[config.mk]
export PLATFORM = ihp-sg13g2
export DESIGN_NAME = add_round_key_16
export DESIGN_NICKNAME = d
export VERILOG_FILES = /design/src/rtl/add_round_key_16.sv
export SDC_FILE = /design/constraint.sdc
export NUM_CORES = 1
export LEC_CHECK = 0
export ABC_CLOCK_PERIOD_IN_PS = 1100
export BUFFER_PORTS_ARGS = -buffer_cell sg13g2_buf_2
export CAP_MARGIN = 20
export CORE_MARGIN = 20
export CORE_UTILIZATION = 36
export DETAILED_ROUTE_END_ITERATION = 6
export PLACE_DENSITY = 0.58
export RECOVER_POWER = 25
export SYNTH_ARGS = -nofsm -noshare
export SYNTH_HDL_FRONTEND = slang
export SYNTH_SLANG_ARGS = --single-unit
[constraint.sdc]
create_clock -name clk -period 1.1 [get_ports clk]
set_clock_uncertainty 0.15 [all_clocks]
set_input_delay 0.055 -clock clk [delete_from_list [all_inputs] [get_ports clk]]
set_output_delay 0.055 -clock clk [all_outputs]
set_load 0.01 [all_outputs]
[src/rtl/add_round_key_16.sv]
// AddRoundKey stage for the 16-bit nibble-oriented core: expands a master key into K0..K2
// and XORs accepted words with the selected round key. Optional macro: ARK_KEY_ZEROIZE_EN.
module add_round_key_16 #(
  parameter logic [3:0] RCON1 = 4'h1,
  parameter logic [3:0] RCON2 = 4'h2
) (
  input  logic        clk,
  input  logic        rst,
  input  logic        key_load,
  input  logic [15:0] key_in,
  output logic        key_ready,
  input  logic        in_valid,
  output logic        in_ready,
  input  logic [15:0] data_in,
  input  logic [1:0]  round_in,
  output logic        out_valid,
  input  logic        out_ready,
  output logic [15:0] out_data,
  output logic [1:0]  out_round,
  output logic        out_err
`ifdef ARK_KEY_ZEROIZE_EN
  ,
  input  logic        key_zeroize
`endif
);

  typedef enum logic [1:0] {
    IDLE  = 2'd0,
    EXP1  = 2'd1,
    EXP2  = 2'd2,
    READY = 2'd3
  } state_t;

  state_t      state_reg;
  state_t      state_next;
  logic [15:0] k0_reg;
  logic [15:0] k1_reg;
  logic [15:0] k2_reg;
  logic        key_ready_reg;
  logic        out_valid_reg;
  logic [15:0] out_data_reg;
  logic [1:0]  out_round_reg;
  logic        out_err_reg;
  logic [15:0] round_key;
  logic        zeroize;
  logic        xfer;

`ifdef ARK_KEY_ZEROIZE_EN
  assign zeroize = key_zeroize;
`else
  assign zeroize = 1'b0;
`endif

  function automatic logic [3:0] sbox(input logic [3:0] x);
    logic [3:0] y;
    case (x)
      4'h0: y = 4'hE;
      4'h1: y = 4'h4;
      4'h2: y = 4'hD;
      4'h3: y = 4'h1;
      4'h4: y = 4'h2;
      4'h5: y = 4'hF;
      4'h6: y = 4'hB;
      4'h7: y = 4'h8;
      4'h8: y = 4'h3;
      4'h9: y = 4'hA;
      4'hA: y = 4'h6;
      4'hB: y = 4'hC;
      4'hC: y = 4'h5;
      4'hD: y = 4'h9;
      4'hE: y = 4'h0;
      default: y = 4'h7;
    endcase
    return y;
  endfunction

  // One key-schedule step: next round key from the previous one.
  function automatic logic [15:0] expand(input logic [15:0] k, input logic [3:0] rcon);
    logic [3:0] a, b, c, d;
    a = k[15:12] ^ sbox(k[3:0]) ^ rcon;
    b = k[11:8] ^ a;
    c = k[7:4] ^ b;
    d = k[3:0] ^ c;
    return {a, b, c, d};
  endfunction

  always_comb begin
    state_next = state_reg;
    if (zeroize) begin
      state_next = IDLE;
    end else begin
      case (state_reg)
        IDLE, READY: if (key_load) state_next = EXP1;
        EXP1:        state_next = EXP2;
        EXP2:        state_next = READY;
        default:     state_next = IDLE;
      endcase
    end
  end

  always_ff @(posedge clk or negedge rst) begin
    if (!rst) state_reg <= IDLE;
    else      state_reg <= state_next;
  end

  always_ff @(posedge clk or negedge rst) begin
    if (!rst) begin
      k0_reg        <= '0;
      k1_reg        <= '0;
      k2_reg        <= '0;
      key_ready_reg <= 1'b0;
    end else if (zeroize) begin
      k0_reg        <= '0;
      k1_reg        <= '0;
      k2_reg        <= '0;
      key_ready_reg <= 1'b0;
    end else begin
      case (state_reg)
        IDLE, READY: begin
          if (key_load) begin
            k0_reg        <= key_in;
            key_ready_reg <= 1'b0;
          end
        end
        EXP1: k1_reg <= expand(k0_reg, RCON1);
        EXP2: begin
          k2_reg        <= expand(k1_reg, RCON2);
          key_ready_reg <= 1'b1;
        end
        default: ;
      endcase
    end
  end

  // Illegal round selects a zero key so the word passes through unchanged.
  always_comb begin
    round_key = '0;
    case (round_in)
      2'd0:    round_key = k0_reg;
      2'd1:    round_key = k1_reg;
      2'd2:    round_key = k2_reg;
      default: round_key = '0;
    endcase
  end

  assign in_ready = (state_reg == READY) & ~key_load & ~zeroize & (~out_valid_reg | out_ready);
  assign xfer     = in_valid & in_ready;

  always_ff @(posedge clk or negedge rst) begin
    if (!rst) begin
      out_valid_reg <= 1'b0;
      out_data_reg  <= '0;
      out_round_reg <= '0;
      out_err_reg   <= 1'b0;
    end else if (zeroize) begin
      out_valid_reg <= 1'b0;
      out_data_reg  <= '0;
    end else if (xfer) begin
      out_valid_reg <= 1'b1;
      out_data_reg  <= data_in ^ round_key;
      out_round_reg <= round_in;
      out_err_reg   <= (round_in == 2'd3);
    end else if (out_ready) begin
      out_valid_reg <= 1'b0;
    end
  end

  assign key_ready = key_ready_reg;
  assign out_valid = out_valid_reg;
  assign out_data  = out_data_reg;
  assign out_round = out_round_reg;
  assign out_err   = out_err_reg;

endmodule
[ihp-sg13g2_excerpts/config.mk]
# Excerpt of ihp-sg13g2/config.mk
# The design's config.mk overrides what is set with ?=.
export DONT_USE_CELLS += \
sg13g2_lgcp_1 \
sg13g2_sighold \
sg13g2_slgcp_1 \
sg13g2_dfrbp_2
export CORE_MARGIN ?= 17.5
export PLACE_DENSITY ?= 0.65
export MIN_ROUTING_LAYER    ?= Metal2
export MAX_ROUTING_LAYER    ?= Metal5
[ihp-sg13g2_excerpts/tech.lef]
# Excerpt of ihp-sg13g2/lef/sg13g2_tech.lef
LAYER Metal1
  TYPE ROUTING ;
  DIRECTION HORIZONTAL ;
  PITCH 0.42 ;
  WIDTH 0.16 ;
END Metal1
LAYER Metal2
  TYPE ROUTING ;
  DIRECTION VERTICAL ;
  PITCH 0.48 ;
  WIDTH 0.20 ;
END Metal2
LAYER Metal3
  TYPE ROUTING ;
  DIRECTION HORIZONTAL ;
  PITCH 0.42 ;
  WIDTH 0.20 ;
END Metal3
LAYER Metal4
  TYPE ROUTING ;
  DIRECTION VERTICAL ;
  PITCH 0.48 ;
  WIDTH 0.20 ;
END Metal4
LAYER Metal5
  TYPE ROUTING ;
  DIRECTION HORIZONTAL ;
  PITCH 0.42 ;
  WIDTH 0.20 ;
END Metal5
# Excerpt of ihp-sg13g2/lef/sg13g2_stdcell.lef
SITE CoreSite
  CLASS CORE ;
  SIZE 0.48 BY 3.78 ;
END CoreSite
[ihp-sg13g2_excerpts/setRC.tcl]
# Excerpt of ihp-sg13g2/setRC.tcl
# Resistance in kohm and capacitance in pF, per um of wire. Final timing uses extracted values instead.
set_layer_rc -layer Metal2 -resistance 2.53519E-03 -capacitance 1.69121E-04
set_layer_rc -layer Metal3 -resistance 1.54329E-03 -capacitance 1.82832E-04
set_layer_rc -layer Metal4 -resistance 6.31424E-04 -capacitance 1.66454E-04
set_layer_rc -layer Metal5 -resistance 6.84051E-04 -capacitance 8.57431E-05
set_wire_rc -signal -resistance 2.07259E-03 -capacitance 1.73072E-04
set_wire_rc -clock -resistance 2.48603E-03 -capacitance 1.44812E-04
[ihp-sg13g2_excerpts/cells.lib]
/* An excerpt, not the whole library; the values are those that the flow read. It holds, for a
   selection of cell families, the type with the most total area after synthesis. It also covers
   part of the worst setup path after layout. Delay tables are given for some arcs of that path, cut
   to the rows and columns near its slews and loads. Of an arc's conditions, only those that set its
   delay on the path are kept. Other cells, attributes and tables are omitted. */
/* ihp-sg13g2/lib/sg13g2_stdcell_typ_1p20V_25C.lib */
library (sg13g2_stdcell_typ_1p20V_25C) {
  delay_model : table_lookup;
  capacitive_load_unit (1,pf);
  leakage_power_unit : "1pW";
  time_unit : "1ns";
  voltage_unit : "1V";
  nom_temperature : 25;
  nom_voltage : 1.2;
  operating_conditions (sg13g2_stdcell_typ_1p20V_25C) {
    process : 1;
    temperature : 25;
    voltage : 1.2;
  }
  lu_table_template (TIMING_DELAY_7x7ds1) {
    variable_1 : input_net_transition;
    variable_2 : total_output_net_capacitance;
  }
  cell (sg13g2_a22oi_1) {
    area : 10.8486;
    pin (Y) {
      direction : "output";
      function : "!((A1*A2)+(B1*B2))";
      timing () {
        related_pin : "B1";
        timing_sense : negative_unate;
        timing_type : combinational;
        when : "(A1 * !A2)";
        cell_rise (TIMING_DELAY_7x7ds1) {
          index_1 ("0.0186, 0.0966");
          index_2 ("0.001, 0.0234");
          values ( \
            "0.0570122, 0.189285", \
            "0.0875936, 0.225227" \
          );
        }
      }
    }
    pin (A1) {
      direction : "input";
      capacitance : 0.00310361;
    }
    pin (A2) {
      direction : "input";
      capacitance : 0.00309569;
    }
    pin (B1) {
      direction : "input";
      capacitance : 0.00303787;
    }
    pin (B2) {
      direction : "input";
      capacitance : 0.00301539;
    }
  }
  cell (sg13g2_buf_2) {
    area : 9.072;
    pin (X) {
      direction : "output";
      function : "A";
      timing () {
        related_pin : "A";
        timing_sense : positive_unate;
        timing_type : combinational;
        cell_rise (TIMING_DELAY_7x7ds1) {
          index_1 ("0.0966, 0.174");
          index_2 ("0.001, 0.0468, 0.078");
          values ( \
            "0.0935084, 0.164723, 0.20844", \
            "0.117733, 0.190429, 0.234213" \
          );
        }
      }
    }
    pin (A) {
      direction : "input";
      capacitance : 0.00261926;
    }
  }
  cell (sg13g2_dfrbpq_1) {
    area : 48.9888;
    cell_leakage_power : 510.516;
    pin (Q) {
      direction : "output";
      function : "IQ";
    }
    pin (CLK) {
      direction : "input";
      capacitance : 0.00276968;
    }
    pin (D) {
      direction : "input";
      capacitance : 0.00141962;
    }
    pin (RESET_B) {
      direction : "input";
      capacitance : 0.00508666;
    }
    ff (IQ,IQN) {
      clear : "RESET_B'";
      clocked_on : "CLK";
      next_state : "D";
    }
  }
  cell (sg13g2_dfrbpq_2) {
    area : 50.8032;
    pin (Q) {
      direction : "output";
      function : "IQ";
      timing () {
        related_pin : "CLK";
        timing_sense : non_unate;
        timing_type : rising_edge;
        cell_fall (TIMING_DELAY_7x7ds1) {
          index_1 ("0.0186, 0.0966");
          index_2 ("0.001, 0.0468");
          values ( \
            "0.166796, 0.229169", \
            "0.204373, 0.266674" \
          );
        }
      }
    }
    pin (CLK) {
      direction : "input";
      capacitance : 0.00277906;
    }
    pin (D) {
      direction : "input";
      capacitance : 0.00142328;
    }
    pin (RESET_B) {
      direction : "input";
      capacitance : 0.00513072;
    }
    ff (IQ,IQN) {
      clear : "RESET_B'";
      clocked_on : "CLK";
      next_state : "D";
    }
  }
  cell (sg13g2_mux2_1) {
    area : 18.144;
    cell_leakage_power : 246.339;
    pin (X) {
      direction : "output";
      function : "(!S*A0)+(S*A1)";
    }
    pin (A0) {
      direction : "input";
      capacitance : 0.00278055;
    }
    pin (A1) {
      direction : "input";
      capacitance : 0.00288461;
    }
    pin (S) {
      direction : "input";
      capacitance : 0.00505031;
    }
  }
  cell (sg13g2_nand2b_2) {
    area : 14.5152;
    pin (Y) {
      direction : "output";
      function : "!(!A_N*B)";
      timing () {
        related_pin : "A_N";
        timing_sense : positive_unate;
        timing_type : combinational;
        cell_fall (TIMING_DELAY_7x7ds1) {
          index_1 ("0.0186, 0.0966");
          index_2 ("0.001, 0.0468, 0.078");
          values ( \
            "0.0842136, 0.188233, 0.254974", \
            "0.122387, 0.226631, 0.293458" \
          );
        }
      }
    }
    pin (A_N) {
      direction : "input";
      capacitance : 0.00219968;
    }
    pin (B) {
      direction : "input";
      capacitance : 0.00561566;
    }
  }
  cell (sg13g2_o21ai_1) {
    area : 9.072;
    cell_leakage_power : 126.64;
    pin (Y) {
      direction : "output";
      function : "!((A1+A2)*B1)";
      timing () {
        related_pin : "A2";
        timing_sense : negative_unate;
        timing_type : combinational;
        cell_rise (TIMING_DELAY_7x7ds1) {
          index_1 ("0.0186, 0.0966");
          index_2 ("0.001, 0.0234");
          values ( \
            "0.0584838, 0.216364", \
            "0.0878974, 0.251992" \
          );
        }
      }
    }
    pin (A1) {
      direction : "input";
      capacitance : 0.00337155;
    }
    pin (A2) {
      direction : "input";
      capacitance : 0.0033406;
    }
    pin (B1) {
      direction : "input";
      capacitance : 0.00320963;
    }
  }
  cell (sg13g2_xnor2_1) {
    area : 14.5152;
    pin (Y) {
      direction : "output";
      function : "!(A^B)";
      timing () {
        related_pin : "B";
        timing_sense : positive_unate;
        timing_type : combinational;
        when : "A";
        cell_fall (TIMING_DELAY_7x7ds1) {
          index_1 ("0.0186, 0.0966, 0.174");
          index_2 ("0.001, 0.0234");
          values ( \
            "0.0719399, 0.16319", \
            "0.103958, 0.197621", \
            "0.124748, 0.219568" \
          );
        }
      }
    }
    pin (A) {
      direction : "input";
      capacitance : 0.00562179;
    }
    pin (B) {
      direction : "input";
      capacitance : 0.00508831;
    }
  }
  cell (sg13g2_xor2_1) {
    area : 14.5152;
    cell_leakage_power : 184.817;
    pin (X) {
      direction : "output";
      function : "(A^B)";
    }
    pin (A) {
      direction : "input";
      capacitance : 0.00574527;
    }
    pin (B) {
      direction : "input";
      capacitance : 0.00513561;
    }
  }
}
[Word-level counts from Yosys, hierarchy flattened]
Memories as Yosys holds them, arrays and structs flattened.
Index checks and enable logic that the tools add are counted.
Word-level totals
  bits in registers: 71
  memory bits (read-only): 128
  input port bits: 39
  output and inout bits: 22
  logic and storage cells: 51
  memories kept: 2
Memory list
  (name not given): depth 16, bits a word 4, read ports 1, clocked after Yosys merged registers in 0, wr ports 0, line 56  | case (x)
  (name not given): depth 16, bits a word 4, read ports 1, clocked after Yosys merged registers in 0, wr ports 0, line 56
Operators by class
  equal/unequal tests: 7
  muxes and demuxes: 9
  bitwise gates (word level): 17
  reductions and logical operators: 7
Operator list (number)
  $pmux 16 s3: 1
  $xor 4x4->4: 8
  $xor 16x16->16: 1
  $eq 2x2->1 const B: 4
  $mux 4: 2
  $pmux 2 s3: 1
  $eq 2x1->1 const B: 2
  $logic_not 2->1: 2
  $not 1->1: 4
  $reduce_and 2->1: 2
  $reduce_bool 2->1: 2
  $and 1x1->1: 3
  $mux 1: 3
  $mux 2: 1
  $ne 2x2->1 const B: 1
  $pmux 1 s2: 1
  $reduce_or 2->1: 1
  $or 1x1->1: 1

[Logic depth before layout (Yosys ltp)]
  depth in word-level cells: 7
  depth in mapped cells: 8

[Least setup slack after synthesis]
Ideal clock, no wire load.
  kind: reg2reg
  from: register k0_reg[1]
  to: register k1_reg[6]
  library setup time: 0.126 ns
  arrival time: 0.846 ns
  data required time: 0.824 ns
  slack: -0.022 ns
  cell stages (with the launch flop): 7
  period minus slack after synthesis: 1.122 ns
  path through: dfrbpq_1 > buf_8 > nand2b_1 > mux2_2 > nor3_2 > or4_1 > nand3_1
Between the ends
  word-level cells in the longest chain between the ends: 5
RTL lines
  start: declaration: line 36  | logic [15:0] k0_reg;
  start signal: assignment: line 121  | k0_reg <= key_in;
  $mem_v2 16x4
  $mux 4: line 118  | case (state_reg)
  $xor 4x4->4: line 80  | a = k[15:12] ^ sbox(k[3:0]) ^ rcon;
  $xor 4x4->4: line 81  | b = k[11:8] ^ a;
  $xor 4x4->4: line 82  | c = k[7:4] ^ b;
  end signal: assignment: line 125  | EXP1: k1_reg <= expand(k0_reg, RCON1);
  end: declaration: line 37  | logic [15:0] k1_reg;
No other way between the ends. The select of a mux whose other input is x is not followed.
A chain may end at the register's enable or synchronous reset.

[Worst setup path after layout]
  from: register k1_reg[3]
  to: register k2_reg[12]
Between the ends
  word-level cells in the longest chain between the ends: 3
RTL lines
  $mem_v2 16x4
  $mux 4: line 118
  $xor 4x4->4: line 80
  end signal: assignment: line 127  | k2_reg <= expand(k1_reg, RCON2);
  end: declaration: line 38  | logic [15:0] k2_reg;
No other way between the ends. The select of a mux whose other input is x is not followed.

[The excerpt's cells in the synthesized netlist]
Cells by type
  dfrbpq_1: number 71, area 3478.2 um^2
  mux2_1: number 38, area 689.5 um^2
  xor2_1: number 31, area 450.0 um^2
  o21ai_1: number 46, area 417.3 um^2
  xnor2_1: number 21, area 304.8 um^2
  a22oi_1: number 26, area 282.1 um^2
  buf_2: number 10, area 90.7 um^2
  nand2b_2: number 2, area 29.0 um^2
  other types (29): number 288, area 3124.4 um^2
  total: number 533, area 8866.0 um^2

[Worst setup path after layout, arc by arc]
Loads are pin plus wire capacitance. Wire resistance can move a delay away from a plain table lookup.
Launch
  kind: reg2reg
  clock arrival at the launching flip-flop: 0.2923 ns
Arcs
  dfrbpq_2: timing arc CLK->Q, edge in and out rise->fall, wire delay to the input 0.0000 ns, input slew 0.0288 ns, fanout 6, output load 0.0369 pF, arc delay 0.2204 ns
  nand2b_2: timing arc A_N->Y, edge in and out fall->fall, wire delay to the input 0.0002 ns, input slew 0.0690 ns, fanout 2, output load 0.0125 pF, arc delay 0.1350 ns
  a22oi_1: timing arc B1->Y, edge in and out fall->rise, wire delay to the input 0.0001 ns, input slew 0.0579 ns, fanout 2, output load 0.0122 pF, arc delay 0.1400 ns
  buf_2: timing arc A->X, edge in and out rise->rise, wire delay to the input 0.0002 ns, input slew 0.1386 ns, fanout 2, output load 0.0136 pF, arc delay 0.1264 ns
  nand2_2: timing arc A->Y, edge in and out rise->fall, wire delay to the input 0.0001 ns, input slew 0.0425 ns, fanout 3, output load 0.0177 pF, arc delay 0.0731 ns
  xnor2_1: timing arc B->Y, edge in and out fall->fall, wire delay to the input 0.0002 ns, input slew 0.0656 ns, fanout 1, output load 0.0039 pF, arc delay 0.1034 ns
  o21ai_1: timing arc A2->Y, edge in and out fall->rise, wire delay to the input 0.0000 ns, input slew 0.0457 ns, fanout 1, output load 0.0058 pF, arc delay 0.1033 ns
End of the path
  arrival time: 1.1948 ns
  data required time: 1.1100 ns
  slack: -0.0849 ns

==> metrics.md <==
| Metric | Value |
|---|---|
| Final core utilization | 51.9% |
| Gr ovfl total | 0 |
| Sequential cell area | 3500 sq um |
| CP endpoint kind | register |
| Max-Cap Viols | 0 |
| Setup Slack @ Placement | -149 ps |
| Seq cells post-synth | 71 |
| Tapcells | 0 |
| Antenna Diode Count | 0 |
| Worst Hold Class | primary input to register |
| Unrepaired setup endpoints after global routing | true |
| DRT antenna net count | 0 |
| IO buf count | 60 |
| Synthesized area | 8870 sq um |
| CTS tree | done |
| CTS HTree Levels | 4 |
| Per-cell routed wire length | 24.8 um |
| Worst-Margin Slew | 252 ps |
| Largest net degree at the start of global routing | 17 |
| Worst Path Arrival | 1190 ps |
| Multi-input logic area | 4720 sq um |
| Worst-Skew Late Latency | 300 ps |
| DIE HEIGHT | 197 um |
| Pre-Repair DR Iteration Count | 6 |
| YS warnings | 1 |
| Tcrit/Tclk final | 108% |
| Leakage | 817 nW |
| WP data required | 1110 ps |
| Slew Viols, Final | 0 |
| Clock Path Buffers | 2 |
| Status | finished, violations left |
| Max Freq | 0.844 GHz |
| Max-fanout violation count | 1 |
| CP top delay family | compound AO/OA/AOI/OAI gates |
| Crit path cell chain | nand2b_2 -> a22oi_1 -> buf_2 -> nand2_2 -> xnor2_1 -> o21ai_1 |
| Final WS setup | -84.9 ps |
| Relative slew slack | 89.9% |
| Die X | 197 um |
| Clk Tree Root Cell | buf_8 |
| Initial antenna violation count | 0 |
| Final Total Pwr | 0.0179 W |
| Worst Setup Path Type | register to register |
| FP Rows | 40 |
| Crit Path Max Fanout | 6 |
| TritonCTS Buffers | 17 |
| Post-Syn Area per Cell | 16.6 sq um |
| Failing checks | fanout limit, setup timing |
| Dpl hpwl | 14600 um |
| Initial Util | 37.5% |
| Full die area | 38800 sq um |
| I/O pins | 61 |
| Drt total wl | 19400 um |
| Vias in the first global route | 4673 |
| Core area | 23700 sq um |
| Power Dens Cells | 1460 nW/um^2 |
| Hold slack | 38.7 ps |
| DRC viols | 0 |
| Layout area overhead | 38.4% |
| Final min period | 1180 ps |
| Syn nets | 572 |
| Final #Nets | 808 |
| Sequential area share after synthesis | 39.2% |
| Netlist cell types | 37 |
| Clk slew on worst S/H paths | 30 ps |
| Cells after Synth | 533 |
| Critical Path Max Stage Delay | 220 ps |
| Clock sink count | 71 |
| Iter 0 DRT Violations | 152 |
| Setup Viol. Count Final | 72 |
| WP buf/inv | 1 |
| Fraction of layout cells with a size suffix above 1 | 29.4% |
| First-pass GRT wire length | 29800 um |
| Synth Flop Type | dfrbpq_1 |
| Fin. Hold Viols | 0 |
| GR Util All Layers | 6.59% |
| DR vias/cell | 5.89 |
| Worst vdd ir | 25200 uV |
| Fillers | 1332 |
| Worst Setup Start Kind | register |
| Slowest CP cell | dfrbpq_2 |
| GPL Wtd Cong | 0.529 |
| Vias | 4609 |
## final cells by class
type	count	area share, %
Clock buffer	23	6.46
Clock inverter	9	0.399
Inverter	11	0.532
Multi-Input combinational cell	399	38.5
Sequential cell	71	28.5
Timing Repair Buffer	269	25.6
## where the power goes
part	internal, W	switching, W
combinational	0.00450	0.00409
clock	0.00226	0.000947
sequential	0.00532	0.000764
total	0.0121	0.00580
## kinds of logic after synthesis
group | count (synthesis) | share of synthesized area, %
simple gates | 208 | 22.4
compound gates | 98 | 11.6
flops | 71 | 39.2
buf+inv | 63 | 9.78
xor+xnor | 52 | 8.51
mux | 41 | 8.45
## stage by stage
stage          cells  TNS (ps)  cell area [sq um]
3_3_place_gp     680     -4250              10000
2_1_floorplan    533     -43.4               8880
3_5_place_dp     680     -6110              10000
6_report         782     -2550              12300
4_1_cts          769     -2790              11900
5_1_grt          782     -8310              12300
## routing by layer
layer	vias up	wire [um]	share of wire, %	GRT usage, %
Metal1	2429	-	-	-
Metal2	2096	9740	50	15.5
Metal3	84	9270	48	11.3
Metal4	0	382	2.0	0
Metal5	-	0	0	0
## final timing paths
path	start	endpoint	slack (ps)	cells past startpoint
setup reg to reg	k1_reg[3]	k2_reg[12]	-80	6
setup / recovery	k1_reg[3]	k2_reg[12]	-80	6
hold / removal	key_load	out_data[6]	40	6
min in group asynchronous	rst	out_data[10]	440	3
hold reg to reg	out_data[15]	out_data[15]	130	2
max in group asynchronous	rst	k1_reg[2]	-10	4
## Yosys cell counts, drive strengths merged (7+ instances only)
cell,count,area share (%)
and2,12,1.2
buf,52,9.1
nand2,58,4.8
nand2b,12,1.4
a22oi,26,3.2
nor2b,18,1.9
a21o,16,2.3
xor2,31,5.1
o21ai,46,4.7
xnor2,21,3.4
a21oi,10,1.4
dfrbpq,71,39
inv,11,0.70
nor4,7,0.86
or4,11,1.8
nand4,13,1.6
nand3,34,3.5
nor3,30,3.6
mux2,41,8.5
## worst reg2reg max path, delay by kind of cell (launching register included)
family	cells	stage delay [ps]
compound gates	2	240
xor+xnor	1	100
buf+inv	1	130
flops	1	220
simple gates	2	210
## cell usage in the layout, fill, tap and decap left out, types with 21 or more instances in the layout
master / count
nand3_1: 34
dlygate4sd3_1: 39
xor2_1: 31
nand2_1: 40
dfrbpq_1: 60
buf_8: 27
mux2_1: 34
buf_16: 21
buf_1: 108
buf_2: 89
a22oi_1: 26
o21ai_1: 46
xnor2_1: 21
## what timing repair did
item,4_1_cts,5_1_grt
pin swaps,32,53
hold buffers,39,0
setup buffers,18,13
gates resized for setup,50,44
setup endpoints to repair,70,70
endpoints found under the hold margin,46,0
Note: power is estimated with default switching activity, not from simulation.
